[config.mk]
export PLATFORM = ihp-sg13g2
export DESIGN_NAME = comp2_scheduler_flat
export DESIGN_NICKNAME = d
export VERILOG_FILES = /design/src/rtl/comp2_scheduler_if.sv /design/src/rtl/comp2_scheduler.sv /design/src/flat_wrapper.sv
export SDC_FILE = /design/constraint.sdc
export NUM_CORES = 1
export LEC_CHECK = 0
export ABC_AREA = 1
export ABC_CLOCK_PERIOD_IN_PS = 1400
export BUFFER_PORTS_ARGS = -buffer_cell sg13g2_buf_2
export CAP_MARGIN = 20
export CORE_UTILIZATION = 46
export CTS_CLUSTER_DIAMETER = 60
export DETAILED_ROUTE_END_ITERATION = 10
export GPL_ROUTABILITY_DRIVEN = 0
export PLACE_DENSITY = 0.7
export SYNTH_ARGS = -nofsm -noshare
export SYNTH_HDL_FRONTEND = slang
export SYNTH_SLANG_ARGS = --single-unit
[constraint.sdc]
create_clock -name clk -period 1.4 [get_ports clk]
set_input_delay 0.07 -clock clk [delete_from_list [all_inputs] [get_ports clk]]
set_output_delay 0.07 -clock clk [all_outputs]
set_load 0.01 [all_outputs]
[src/rtl/comp2_scheduler_if.sv]
// Request/grant and result bus between two requesters and the complement scheduler.
interface comp2_scheduler_if #(
  parameter int unsigned WIDTH = 6
) ();
  logic             req0;
  logic             req1;
  logic             op0;
  logic             op1;
  logic [WIDTH-1:0] data0;
  logic [WIDTH-1:0] data1;
  logic             gnt0;
  logic             gnt1;
  logic             busy;
  logic             done;
  logic [WIDTH-1:0] result;
  logic             owner;
  logic             overflow;
  logic             zero;

  modport master (
    output req0, req1, op0, op1, data0, data1,
    input  gnt0, gnt1, busy, done, result, owner, overflow, zero
  );

  modport slave (
    input  req0, req1, op0, op1, data0, data1,
    output gnt0, gnt1, busy, done, result, owner, overflow, zero
  );
endinterface

[src/rtl/comp2_scheduler.sv]
// Two-requester round-robin scheduler feeding a bit-serial one's/two's complement unit.
// One operand is processed LSB first, one bit per clock; result is published with a done pulse.
module comp2_scheduler #(
  parameter int unsigned WIDTH = 6
) (
  input  logic               clk,
  input  logic               rst_n,
  comp2_scheduler_if.slave   bus
);

  localparam int unsigned CNT_W = $clog2(WIDTH);
  localparam logic [CNT_W-1:0] LAST_BIT = CNT_W'(WIDTH - 1);
  localparam logic [WIDTH-1:0] MIN_NEG  = {1'b1, {(WIDTH-1){1'b0}}};

  typedef enum logic [1:0] {IDLE, COMP, DONE} state_t;

  state_t           state_q, state_d;
  logic [CNT_W-1:0] cnt_q, cnt_d;
  logic [WIDTH-1:0] a_q, a_d;
  logic             carry_q, carry_d;
  logic [WIDTH-1:0] res_sh_q, res_sh_d;
  logic             own_q, own_d;
  logic             ovf_pend_q, ovf_pend_d;
  logic             last_q, last_d;
  logic             gnt0_q, gnt0_d;
  logic             gnt1_q, gnt1_d;
  logic             busy_q, busy_d;
  logic             done_q, done_d;
  logic [WIDTH-1:0] result_q, result_d;
  logic             owner_q, owner_d;
  logic             overflow_q, overflow_d;
  logic             zero_q, zero_d;
  logic             win;
  logic             sum;
  logic             cap_op;
  logic [WIDTH-1:0] cap_data;

  // State and registered outputs; last_q resets to 1 so requester 0 wins the first tie.
  always_ff @(posedge clk or negedge rst_n) begin
    if (!rst_n) begin
      state_q    <= IDLE;
      cnt_q      <= '0;
      a_q        <= '0;
      carry_q    <= 1'b0;
      res_sh_q   <= '0;
      own_q      <= 1'b0;
      ovf_pend_q <= 1'b0;
      last_q     <= 1'b1;
      gnt0_q     <= 1'b0;
      gnt1_q     <= 1'b0;
      busy_q     <= 1'b0;
      done_q     <= 1'b0;
      result_q   <= '0;
      owner_q    <= 1'b0;
      overflow_q <= 1'b0;
      zero_q     <= 1'b0;
    end else begin
      state_q    <= state_d;
      cnt_q      <= cnt_d;
      a_q        <= a_d;
      carry_q    <= carry_d;
      res_sh_q   <= res_sh_d;
      own_q      <= own_d;
      ovf_pend_q <= ovf_pend_d;
      last_q     <= last_d;
      gnt0_q     <= gnt0_d;
      gnt1_q     <= gnt1_d;
      busy_q     <= busy_d;
      done_q     <= done_d;
      result_q   <= result_d;
      owner_q    <= owner_d;
      overflow_q <= overflow_d;
      zero_q     <= zero_d;
    end
  end

  // Next-state, datapath and output logic.
  always_comb begin
    state_d    = state_q;
    cnt_d      = cnt_q;
    a_d        = a_q;
    carry_d    = carry_q;
    res_sh_d   = res_sh_q;
    own_d      = own_q;
    ovf_pend_d = ovf_pend_q;
    last_d     = last_q;
    gnt0_d     = 1'b0;
    gnt1_d     = 1'b0;
    done_d     = 1'b0;
    result_d   = result_q;
    owner_d    = owner_q;
    overflow_d = overflow_q;
    zero_d     = zero_q;
    win        = 1'b0;
    sum        = 1'b0;
    cap_op     = 1'b0;
    cap_data   = '0;

    unique case (state_q)
      IDLE: begin
        if (bus.req0 || bus.req1) begin
          win        = (bus.req0 && bus.req1) ? ~last_q : bus.req1;
          cap_op     = win ? bus.op1 : bus.op0;
          cap_data   = win ? bus.data1 : bus.data0;
          a_d        = cap_data;
          carry_d    = cap_op;
          res_sh_d   = '0;
          cnt_d      = '0;
          own_d      = win;
          last_d     = win;
          ovf_pend_d = cap_op && (cap_data == MIN_NEG);
          gnt0_d     = ~win;
          gnt1_d     = win;
          state_d    = COMP;
        end
      end
      COMP: begin
        // Invert-and-increment one bit at a time; carry out of the MSB is dropped.
        sum      = ~a_q[0] ^ carry_q;
        carry_d  = ~a_q[0] & carry_q;
        a_d      = a_q >> 1;
        res_sh_d = {sum, res_sh_q[WIDTH-1:1]};
        cnt_d    = cnt_q + CNT_W'(1);
        if (cnt_q == LAST_BIT) begin
          state_d    = DONE;
          done_d     = 1'b1;
          result_d   = res_sh_d;
          owner_d    = own_q;
          overflow_d = ovf_pend_q;
          zero_d     = (res_sh_d == '0);
        end
      end
      DONE: begin
        state_d = IDLE;
      end
      default: begin
        state_d = IDLE;
      end
    endcase

    busy_d = (state_d != IDLE);
  end

  assign bus.gnt0     = gnt0_q;
  assign bus.gnt1     = gnt1_q;
  assign bus.busy     = busy_q;
  assign bus.done     = done_q;
  assign bus.result   = result_q;
  assign bus.owner    = owner_q;
  assign bus.overflow = overflow_q;
  assign bus.zero     = zero_q;

endmodule

[src/flat_wrapper.sv]
// flat-port wrapper written by rule: the top's interface ports become plain ports
module comp2_scheduler_flat 
#(
  parameter int unsigned WIDTH = 6
)
  (clk, rst_n, bus_req0, bus_req1, bus_op0, bus_op1, bus_data0, bus_data1, bus_gnt0, bus_gnt1, bus_busy, bus_done, bus_result, bus_owner, bus_overflow, bus_zero);
  comp2_scheduler_if #(.WIDTH(WIDTH)) bus_i ();
  input  logic clk;
  input  logic rst_n;
  input wire logic [$bits(bus_i.req0)-1:0] bus_req0;
  input wire logic [$bits(bus_i.req1)-1:0] bus_req1;
  input wire logic [$bits(bus_i.op0)-1:0] bus_op0;
  input wire logic [$bits(bus_i.op1)-1:0] bus_op1;
  input wire logic [$bits(bus_i.data0)-1:0] bus_data0;
  input wire logic [$bits(bus_i.data1)-1:0] bus_data1;
  output wire logic [$bits(bus_i.gnt0)-1:0] bus_gnt0;
  output wire logic [$bits(bus_i.gnt1)-1:0] bus_gnt1;
  output wire logic [$bits(bus_i.busy)-1:0] bus_busy;
  output wire logic [$bits(bus_i.done)-1:0] bus_done;
  output wire logic [$bits(bus_i.result)-1:0] bus_result;
  output wire logic [$bits(bus_i.owner)-1:0] bus_owner;
  output wire logic [$bits(bus_i.overflow)-1:0] bus_overflow;
  output wire logic [$bits(bus_i.zero)-1:0] bus_zero;
  assign bus_i.req0 = bus_req0;
  assign bus_i.req1 = bus_req1;
  assign bus_i.op0 = bus_op0;
  assign bus_i.op1 = bus_op1;
  assign bus_i.data0 = bus_data0;
  assign bus_i.data1 = bus_data1;
  assign bus_gnt0 = bus_i.gnt0;
  assign bus_gnt1 = bus_i.gnt1;
  assign bus_busy = bus_i.busy;
  assign bus_done = bus_i.done;
  assign bus_result = bus_i.result;
  assign bus_owner = bus_i.owner;
  assign bus_overflow = bus_i.overflow;
  assign bus_zero = bus_i.zero;
  comp2_scheduler #(.WIDTH(WIDTH)) u_core (.clk(clk), .rst_n(rst_n), .bus(bus_i));
endmodule
After elaboration in Yosys (flattened, before gate mapping)
Cells that the tools add are included.
{"block": "word_totals", "ff_bits": 34, "input_bits": 18, "output_inout_bits": 13, "word_cells": 56}
{"block": "op_classes", "n_addsub": 1, "eq_ne": 4, "mux": 20, "bitwise": 5, "reduce_logical": 10}
{"cell": "$pmux 6 s2", "count": 2}
{"cell": "$mux 6", "count": 3}
{"cell": "$mux 1", "count": 9}
{"cell": "$eq 6x6->1 const B", "count": 1}
{"cell": "$logic_not 6->1", "count": 1}
{"cell": "$pmux 3 s2", "count": 1}
{"cell": "$reduce_and 2->1", "count": 3}
{"cell": "$mux 2", "count": 2}
{"cell": "$pmux 2 s2", "count": 1}
{"cell": "$reduce_bool 2->1", "count": 2}
{"cell": "$add 3x1->3 const B", "count": 1}
{"cell": "$eq 3x3->1 const B", "count": 1}
{"cell": "$mux 3", "count": 1}
{"cell": "$not 1->1", "count": 3}
{"cell": "$eq 2x1->1 const B", "count": 1}
{"cell": "$logic_and 1x1->1", "count": 2}
{"cell": "$logic_not 2->1", "count": 1}
{"cell": "$ne 2x1->1 const B", "count": 1}
{"cell": "$pmux 1 s2", "count": 1}
{"cell": "$and 1x1->1", "count": 1}
{"cell": "$logic_or 1x1->1", "count": 1}
{"cell": "$xor 1x1->1", "count": 1}

Depth between registers and ports, before layout
Gate-level depths: netlist of run 1.
{"block": "depth", "ltp_word": 5, "mapped_depth": 9, "depth_no_buf": 9}

Least setup slack after synthesis of run 1
Ideal clock, no wire load.
{"block": "synth_path", "kind": "register to register", "startpoint": "register u_core.cnt_q[0]", "endpoint": "register u_core.overflow_q (netlist: u_core.bus.overflow)", "setup_time_ps": 118, "t_arrival_ps": 677, "t_required_ps": 1282, "slack_ps": 605, "stages_incl_launch_ff": 6, "n_path_buf": 1, "period_less_slack_ps": 795, "cell_sequence": "dfrbpq_1 -> nand2_2 -> nor3_2 -> nand2_2 -> buf_8 -> mux2_1"}
{"block": "synth_between", "elab_chain_len": 2}
{"item": "from (decl)", "line": "comp2_scheduler.sv:18", "text": "logic [CNT_W-1:0] cnt_q, cnt_d;"}
{"item": "from (signal assigned)", "line": "comp2_scheduler.sv:59", "text": "cnt_q <= cnt_d;"}
{"item": "$eq 3x3->1", "line": "comp2_scheduler.sv:124", "text": "if (cnt_q == LAST_BIT) begin"}
{"item": "$reduce_and 2->1 (no source line)"}
{"item": "to (signal assigned)", "line": "comp2_scheduler.sv:72", "text": "overflow_q <= overflow_d;"}
{"item": "to (decl)", "line": "comp2_scheduler.sv:31", "text": "logic overflow_q, overflow_d;"}
Every way passes these cells.
A chain may end at the register's enable or synchronous reset.

==> key figures, run 1 <==
Global route
  – Number of antenna violations at the first check in global routing: 0
  – Maximum number of pins on one net before global-route repair: 9
  – Global routing usage summed across all routing layers: 5.45%
  – Global-route wire length before repair: 7370 um
  – Number of global-route vias before repair: 1216
  – Remaining global-route overflow: 0

Clock tree
  – Total number of clock tree sinks: 32
  – TritonCTS clock tree: built
  – Reg clk slew, reported paths: 40 ps
  – Skew-Pair Late Insertion Delay: 210 ps
  – Post-CTS Setup Repair Bufs: 0
  – Number of buffers inserted for hold repair after clock tree synthesis: 0
  – Clock buffer count from CTS: 9
  – CTS root buffer: sg13g2_buf_4
  – Number of levels in the clock H-tree: 3
  – Post-CTS resize count: 0
  – Clock Tree Buf Depth: 2

Critical path
  – Critical path peak fanout: 8
  – Category of the critical setup timing path: reg -> reg
  – Signal arrival time at the worst endpoint: 1100 ps
  – Kind of end point of the critical path: flip-flop
  – Kind of launch point of the worst setup path: flip-flop
  – Data required time of the worst path: 1480 ps

Synthesis
  – Synth cell types: 26
  – Portion of the post-synthesis area used by sequential elements: 57.6%
  – Number of nets produced by synthesis: 173
  – Number of warning messages in the yosys log: 1
  – Synthesis-stage register bit count: 32
  – Average cell area after synthesis: 17.5 um2
  – Post-synthesis cell count: 155
  – Synthesized cell area: 2720 um2

STA
  – Worst slew slack as a fraction of its limit: 91.0%
  – Achievable clock frequency: 975 MHz
  – Slew Viols, Final: 0
  – Worst Tran Pin Value: 225 ps
  – Pins over their fanout limit: 0
  – Final sum of negative setup slack: 0 ps
  – Final Worst Setup Slack: 375 ps
  – Fin. Hold Viols: 0
  – Final worst clock skew: 1.47 ps
  – Final setup vio count: 0
  – Tmin final: 1030 ps
  – Unrepaired setup endpoints after global routing: no
  – Share of the clock period used by the worst path: 73.2%
  – Worst hold margin: 122 ps

Die
  – Height of the die: 112 um
  – Ports: 31
  – Core footprint: 5480 um2
  – Total Die Area: 12500 um2
  – FP Rows: 19
  – Tap Cells: 0
  – Starting utilization of the core area: 49.6%
  – Die boundary width: 112 um

Placement
  – Setup Slack @ Placement: 383 ps
  – Placed insts: 192
  – Number of buffers added on ports: 30
  – HPWL reported at the end of detailed placement: 3590 um

Drt
  – Amount of wire on Metal3 after detailed routing: 2010 um
  – Metal2 wire length: 2330 um
  – Routed length on Metal4: 23 um
  – Highest routing layer actually used: Metal4
  – Number of antenna-violating nets in the routed design: 0
  – Final Routed Wirelength: 4360 um
  – Drt first-iter violations: 49
  – Residual DRC: 0
  – Wire per inst: 21.7 um
  – Detail-routed via count per cell: 5.57
  – DRT Pass-1 Iters: 4
  – Routed vias: 1120

Power and ir drop
  – Leakage Power: 0.164 uW
  – Relative contribution of combinational cells to total power: 23.3%
  – Power density cells: 941 nW/um2
  – VDD IR-drop max: 5.30 mV
  – Total internal power: 2230 uW
  – Switching Share: 24.1%
  – Switch Pwr: 705 uW
  – Part of the power in the clock network: 14.5%
  – Sequential share of power: 62.2%

Finish
  – Layout Area Growth over Synthesis: 14.5%
  – Final layout net count: 221
  – Share of final-layout standard cells stronger than drive strength 1: 30.8%
  – Final antenna diode count: 0
  – Final cell count without fillers: 201
  – Fillers: 302

Status
  – Outcome: finished, final reports clean

Worst hold path
  – Class of the tightest hold or removal check: in -> reg

Run
  – Max cap viols: 0
[logic make-up after synthesis]
family | share of synthesized area [%]
muxes | 2.13
buffers and inverters | 8.54
xor gates and xnor gates | 0.534
and+or+nand+nor | 19.9
DFF | 57.6
AOI/OAI and AO/OA | 11.2
[cells in the mapped netlist]
library cell	number	area [um2]
sg13g2_nand4_1	1	10.9
sg13g2_xnor2_1	1	14.5
sg13g2_nor2_2	3	32.7
sg13g2_inv_2	1	7.26
sg13g2_and3_1	1	12.7
sg13g2_mux2_2	2	39.9
sg13g2_inv_4	1	10.9
sg13g2_buf_8	3	70.8
sg13g2_nand3_1	7	63.5
sg13g2_inv_1	22	120
sg13g2_a22oi_1	6	65.1
sg13g2_buf_4	1	14.5
sg13g2_nor3_2	2	32.7
sg13g2_buf_2	1	9.07
sg13g2_nand2_2	12	131
sg13g2_a21oi_1	5	45.4
sg13g2_nand2_1	16	116
sg13g2_nand2b_1	6	54.4
sg13g2_o21ai_1	17	154
sg13g2_a21oi_2	1	14.5
sg13g2_nor2_1	9	65.3
sg13g2_a21o_1	2	25.4
sg13g2_nor2b_1	1	9.07
sg13g2_dfrbpq_1	32	1570
sg13g2_nand2b_2	1	14.5
sg13g2_mux2_1	1	18.1
[flip-flops by register name (all words and copies together), names as in the netlist, 3 cells and up]
name and cells:
u_core.a_q 6, u_core.bus.result 6, u_core.cnt_q 3, u_core.res_sh_q 5
[final timing paths]
kind                                                        from                                to  cells after the start  slack, ps
max in group asynchronous                                  rst_n  u_core.bus.result[0]$_DFFE_PN0P_                      3        890
min in group asynchronous                                  rst_n         u_core.a_q[2]$_DFFE_PN0P_                      2        240
worst min-delay path                                    bus_req0         u_core.bus.gnt0$_DFF_PN0_                      3        120
worst max register to register         u_core.bus.done$_DFF_PN0_         u_core.a_q[5]$_DFFE_PN0P_                      5        370
worst max-delay path                   u_core.bus.done$_DFF_PN0_         u_core.a_q[5]$_DFFE_PN0P_                      5        370
worst min register to register  u_core.bus.result[4]$_DFFE_PN0P_  u_core.bus.result[4]$_DFFE_PN0P_                      2        290
[layout by cell type, fill, tap and decap left out, types with 3 or more instances in the layout]
master           Yosys  layout
sg13g2_a21oi_1       5       5
sg13g2_a22oi_1       6       6
sg13g2_buf_1         0      12
sg13g2_buf_2         1      30
sg13g2_buf_4         1       9
sg13g2_dfrbpq_1     32      32
sg13g2_inv_1        22      22
sg13g2_nand2_1      16      16
sg13g2_nand2_2      12      12
sg13g2_nand2b_1      6       6
sg13g2_nand3_1       7       7
sg13g2_nor2_1        9       9
sg13g2_nor2_2        3       3
sg13g2_o21ai_1      17      17
[final cells by class]
class	instances	area, um2	share of cell area (%)
clock buffers	9	131	4.19
inverters	24	138	4.43
multi-input cells	94	920	29.5
flip-flops and latches	32	1570	50.3
repair buffers	42	359	11.5
[power groups by stage]
stage               sequential [uW]  combinational (uW)  clock [uW]
finish                         1820                 684         425
CTS                            1830                 694         436
global placement               1830                 661           0
detailed placement             1840                 691           0
global route                   1850                 783         479
floorplan                      1830                 477           0
[critical path: stages, from the launching register on]
cell and delay, ps:
sg13g2_dfrbpq_1 220, sg13g2_nor2_1 110, sg13g2_a21oi_2 140, sg13g2_buf_1 180
sg13g2_inv_1 130, sg13g2_o21ai_1 110
[stage by stage]
stage          util, %  power, uW  area, um2
6_report          56.8       2930       3120
5_1_grt           56.8       3110       3120
4_1_cts           56.8       2960       3120
3_5_place_dp      54.5       2530       2980
3_3_place_gp      54.5       2490       2980
2_1_floorplan        -       2310       2720
[layer usage]
metal	global-route usage, %	vias up
Metal5	0	-
Metal3	8.87	6
Metal1	-	617
Metal4	0	0
Metal2	13.5	497
Power figures use the tool's default switching activity.
==> run 2, diff against run 1 <==
--- a/config.mk
+++ b/config.mk
@@ -6,7 +6,7 @@
 export NUM_CORES = 1
 export LEC_CHECK = 0
 export ABC_AREA = 1
-export ABC_CLOCK_PERIOD_IN_PS = 1400
+export ABC_CLOCK_PERIOD_IN_PS = 1100
 export BUFFER_PORTS_ARGS = -buffer_cell sg13g2_buf_2
 export CAP_MARGIN = 20
 export CORE_UTILIZATION = 46
==> constraint.sdc (replaced) <==
create_clock -name clk -period 1.1 [get_ports clk]
set_input_delay 0.055 -clock clk [delete_from_list [all_inputs] [get_ports clk]]
set_output_delay 0.055 -clock clk [all_outputs]
set_load 0.01 [all_outputs]
==> run 2 against run 1 <==
  * Clock-buffer cell count unchanged
  * Routed wire length increased by 1.3%
  * Register-to-register slack got worse by 230 ps
  * First-iteration DRC count unchanged
  * Largest power group unchanged
  * Largest cell class unchanged
  * Clock power increased by 28%
  * Power increased by 27%
  * Critical endpoint is now u_core.bus.result[3]$_DFFE_PN0P_
  * Global-route usage about the same
  * Highest routed layer unchanged
  * Non-clock buffer count decreased by 1
==> key figures, run 2 (synthesized netlist as in run 1, its figures left out) <==
Global route
  – Global routing usage summed across all routing layers: 5.47% (+0.025 points)
  – Remaining global-route overflow: 0 (unchanged)
  – Global-route wire length before repair: 7410 um (+0.58%)
  – Number of antenna violations at the first check in global routing: 0 (unchanged)
  – Number of global-route vias before repair: 1225 (+0.74%)
  – Maximum number of pins on one net before global-route repair: 9 (unchanged)

Drt
  – Residual DRC: 0 (unchanged)
  – Drt first-iter violations: 49 (unchanged)
  – Routed vias: 1121 (+0.089%)
  – Routed length on Metal4: 31 um (+35%)
  – Amount of wire on Metal3 after detailed routing: 2010 um (about the same)
  – Metal2 wire length: 2380 um (+2.1%)
  – Number of antenna-violating nets in the routed design: 0 (unchanged)
  – Detail-routed via count per cell: 5.61 (+0.59%)
  – DRT Pass-1 Iters: 4 (unchanged)
  – Final Routed Wirelength: 4420 um (+1.3%)
  – Wire per inst: 22.1 um (+1.8%)

Die
  – FP Rows: 19 (unchanged)
  – Total Die Area: 12500 um2 (unchanged)
  – Die boundary width: 112 um (unchanged)
  – Ports: 31 (unchanged)
  – Starting utilization of the core area: 49.6% (unchanged)
  – Core footprint: 5480 um2 (unchanged)
  – Height of the die: 112 um (unchanged)
  – Tap Cells: 0 (unchanged)

STA
  – Final worst clock skew: 4.51 ps (+3.04 ps)
  – Worst slew slack as a fraction of its limit: 92.3% (+1.3 points)
  – Unrepaired setup endpoints after global routing: no
  – Final setup vio count: 0 (unchanged)
  – Tmin final: 954 ps (-71.0 ps)
  – Worst Tran Pin Value: 193 ps (-32.7 ps)
  – Fin. Hold Viols: 0 (unchanged)
  – Pins over their fanout limit: 0 (unchanged)
  – Slew Viols, Final: 0 (unchanged)
  – Share of the clock period used by the worst path: 86.8% (+14 points)
  – Final Worst Setup Slack: 146 ps (-229 ps)
  – Final sum of negative setup slack: 0 ps (unchanged)
  – Achievable clock frequency: 1050 MHz (+7.4%)

Finish
  – Final antenna diode count: 0 (unchanged)
  – Share of final-layout standard cells stronger than drive strength 1: 31.5% (+0.65 points)
  – Cell area after layout: 3110 um2 (-0.12%)
  – Final layout net count: 220 (-0.45%)
  – Most common cell after layout, fill and taps aside: sg13g2_dfrbpq_1
  – Most frequent cells in the layout: sg13g2_dfrbpq_1, sg13g2_buf_2, sg13g2_inv_1
  – Finished Core Util: 56.8% (-0.066 points)
  – Fillers: 295 (-2.3%)
  – Layout Area Growth over Synthesis: 14.4%
  – Final cell count without fillers: 200 (-0.50%)

Placement
  – Setup Slack @ Placement: 125 ps (-258 ps)
  – Cell area after placement: 2980 um2 (-0.24%)
  – Placed insts: 191 (-0.52%)
  – Number of buffers added on ports: 30 (unchanged)
  – HPWL reported at the end of detailed placement: 3590 um (about the same)

Critical path
  – Worst setup path endpoint: u_core.bus.result[3]$_DFFE_PN0P_
  – Data required time of the worst path: 1180 ps (-300 ps)
  – Worst Setup SP: u_core.cnt_q[0]$_DFFE_PN0P_
  – Kind of end point of the critical path: flip-flop
  – Critical path peak fanout: 8 (unchanged)
  – Number of cells on the worst reg-to-reg path: 5 (unchanged)
  – Launch point of the worst reg-to-reg path: u_core.cnt_q[0]$_DFFE_PN0P_
  – Signal arrival time at the worst endpoint: 1030 ps (-70 ps)
  – Category of the critical setup timing path: reg -> reg
  – Slack of the worst reg-to-reg path: 150 ps (-230 ps)
  – Worst R2R End: u_core.bus.result[3]$_DFFE_PN0P_
  – Kind of launch point of the worst setup path: flip-flop

Power and ir drop
  – VDD IR-drop max: 10.3 mV (+95%)
  – Power density cells: 1200 nW/um2 (+27%)
  – Leakage Power: 0.166 uW (+1.7%)

Worst hold path
  – Class of the tightest hold or removal check: in -> reg

Clock tree
  – Skew-Pair Late Insertion Delay: 220 ps (about the same)
  – Reg clk slew, reported paths: 40 ps (about the same)
  – Clock Tree Buf Depth: 2 (unchanged)
  – Clock buffer count from CTS: 9 (unchanged)
  – Number of levels in the clock H-tree: 3 (unchanged)
  – TritonCTS clock tree: built
  – Post-CTS Setup Repair Bufs: 0 (unchanged)
  – Total number of clock tree sinks: 32 (unchanged)
  – Number of buffers inserted for hold repair after clock tree synthesis: 0 (unchanged)
  – CTS root buffer: sg13g2_buf_4
  – Post-CTS resize count: 0 (unchanged)

Status
  – Outcome: finished, final reports clean

Run
  – Max cap viols: 0 (unchanged)
run 2: changes by cell type in the layout (fill, tap and decap cells not counted):
cell / previous run / this run
sg13g2_buf_1: 12 / 11
sg13g2_nor2_1: 9 / 8
sg13g2_nor2_2: 3 / 4
run 2: critical path, stage by stage, from the launching register on:
cell             delay (ps)
sg13g2_dfrbpq_1         230
sg13g2_nand2_2           70
sg13g2_nor3_2           100
sg13g2_nand2_2          140
sg13g2_buf_1            170
sg13g2_o21ai_1          110
run 2: report_power, final:
group	switching, uW	internal (uW)
Clock	247	298
Sequential	165	2160
Combinational	487	369
Total	898	2830
run 2: cell type report:
cell class	instances	area, um2	area share (%)
clock buffers	9	131	4.20
inverters	24	138	4.43
multi-input cells	94	924	29.7
flip-flops and latches	32	1570	50.4
repair buffers	41	352	11.3
run 2: routing by layer:
| layer | vias up | share of wire, % | track usage (%) |
|---|---|---|---|
| Metal2 | 497 | 54 | 13.8 |
| Metal5 | - | 0 | 0 |
| Metal1 | 617 | - | - |
| Metal4 | 0 | 0.70 | 0 |
| Metal3 | 7 | 46 | 8.72 |
run 2: worst min-delay path by stage:
stage                                           startpoint                          endpoint  cells past startpoint
after floorplan                                      rst_n         u_core.a_q[0]$_DFFE_PN0P_                      0
after global placement    u_core.bus.result[4]$_DFFE_PN0P_  u_core.bus.result[4]$_DFFE_PN0P_                      2
after detailed placement  u_core.bus.result[2]$_DFFE_PN0P_  u_core.bus.result[2]$_DFFE_PN0P_                      2
after CTS                                     bus_data0[2]         u_core.a_q[2]$_DFFE_PN0P_                      5
after global routing                          bus_data0[4]         u_core.a_q[4]$_DFFE_PN0P_                      4
final                                         bus_data0[2]         u_core.a_q[2]$_DFFE_PN0P_                      5
run 2: metrics by stage:
stage                     hold WS [ps]  power (uW)
after floorplan                    152        2940
after global placement             275        3160
after detailed placement           281        3200
after CTS                          107        3750
after global routing               106        3940
final                              110        3730
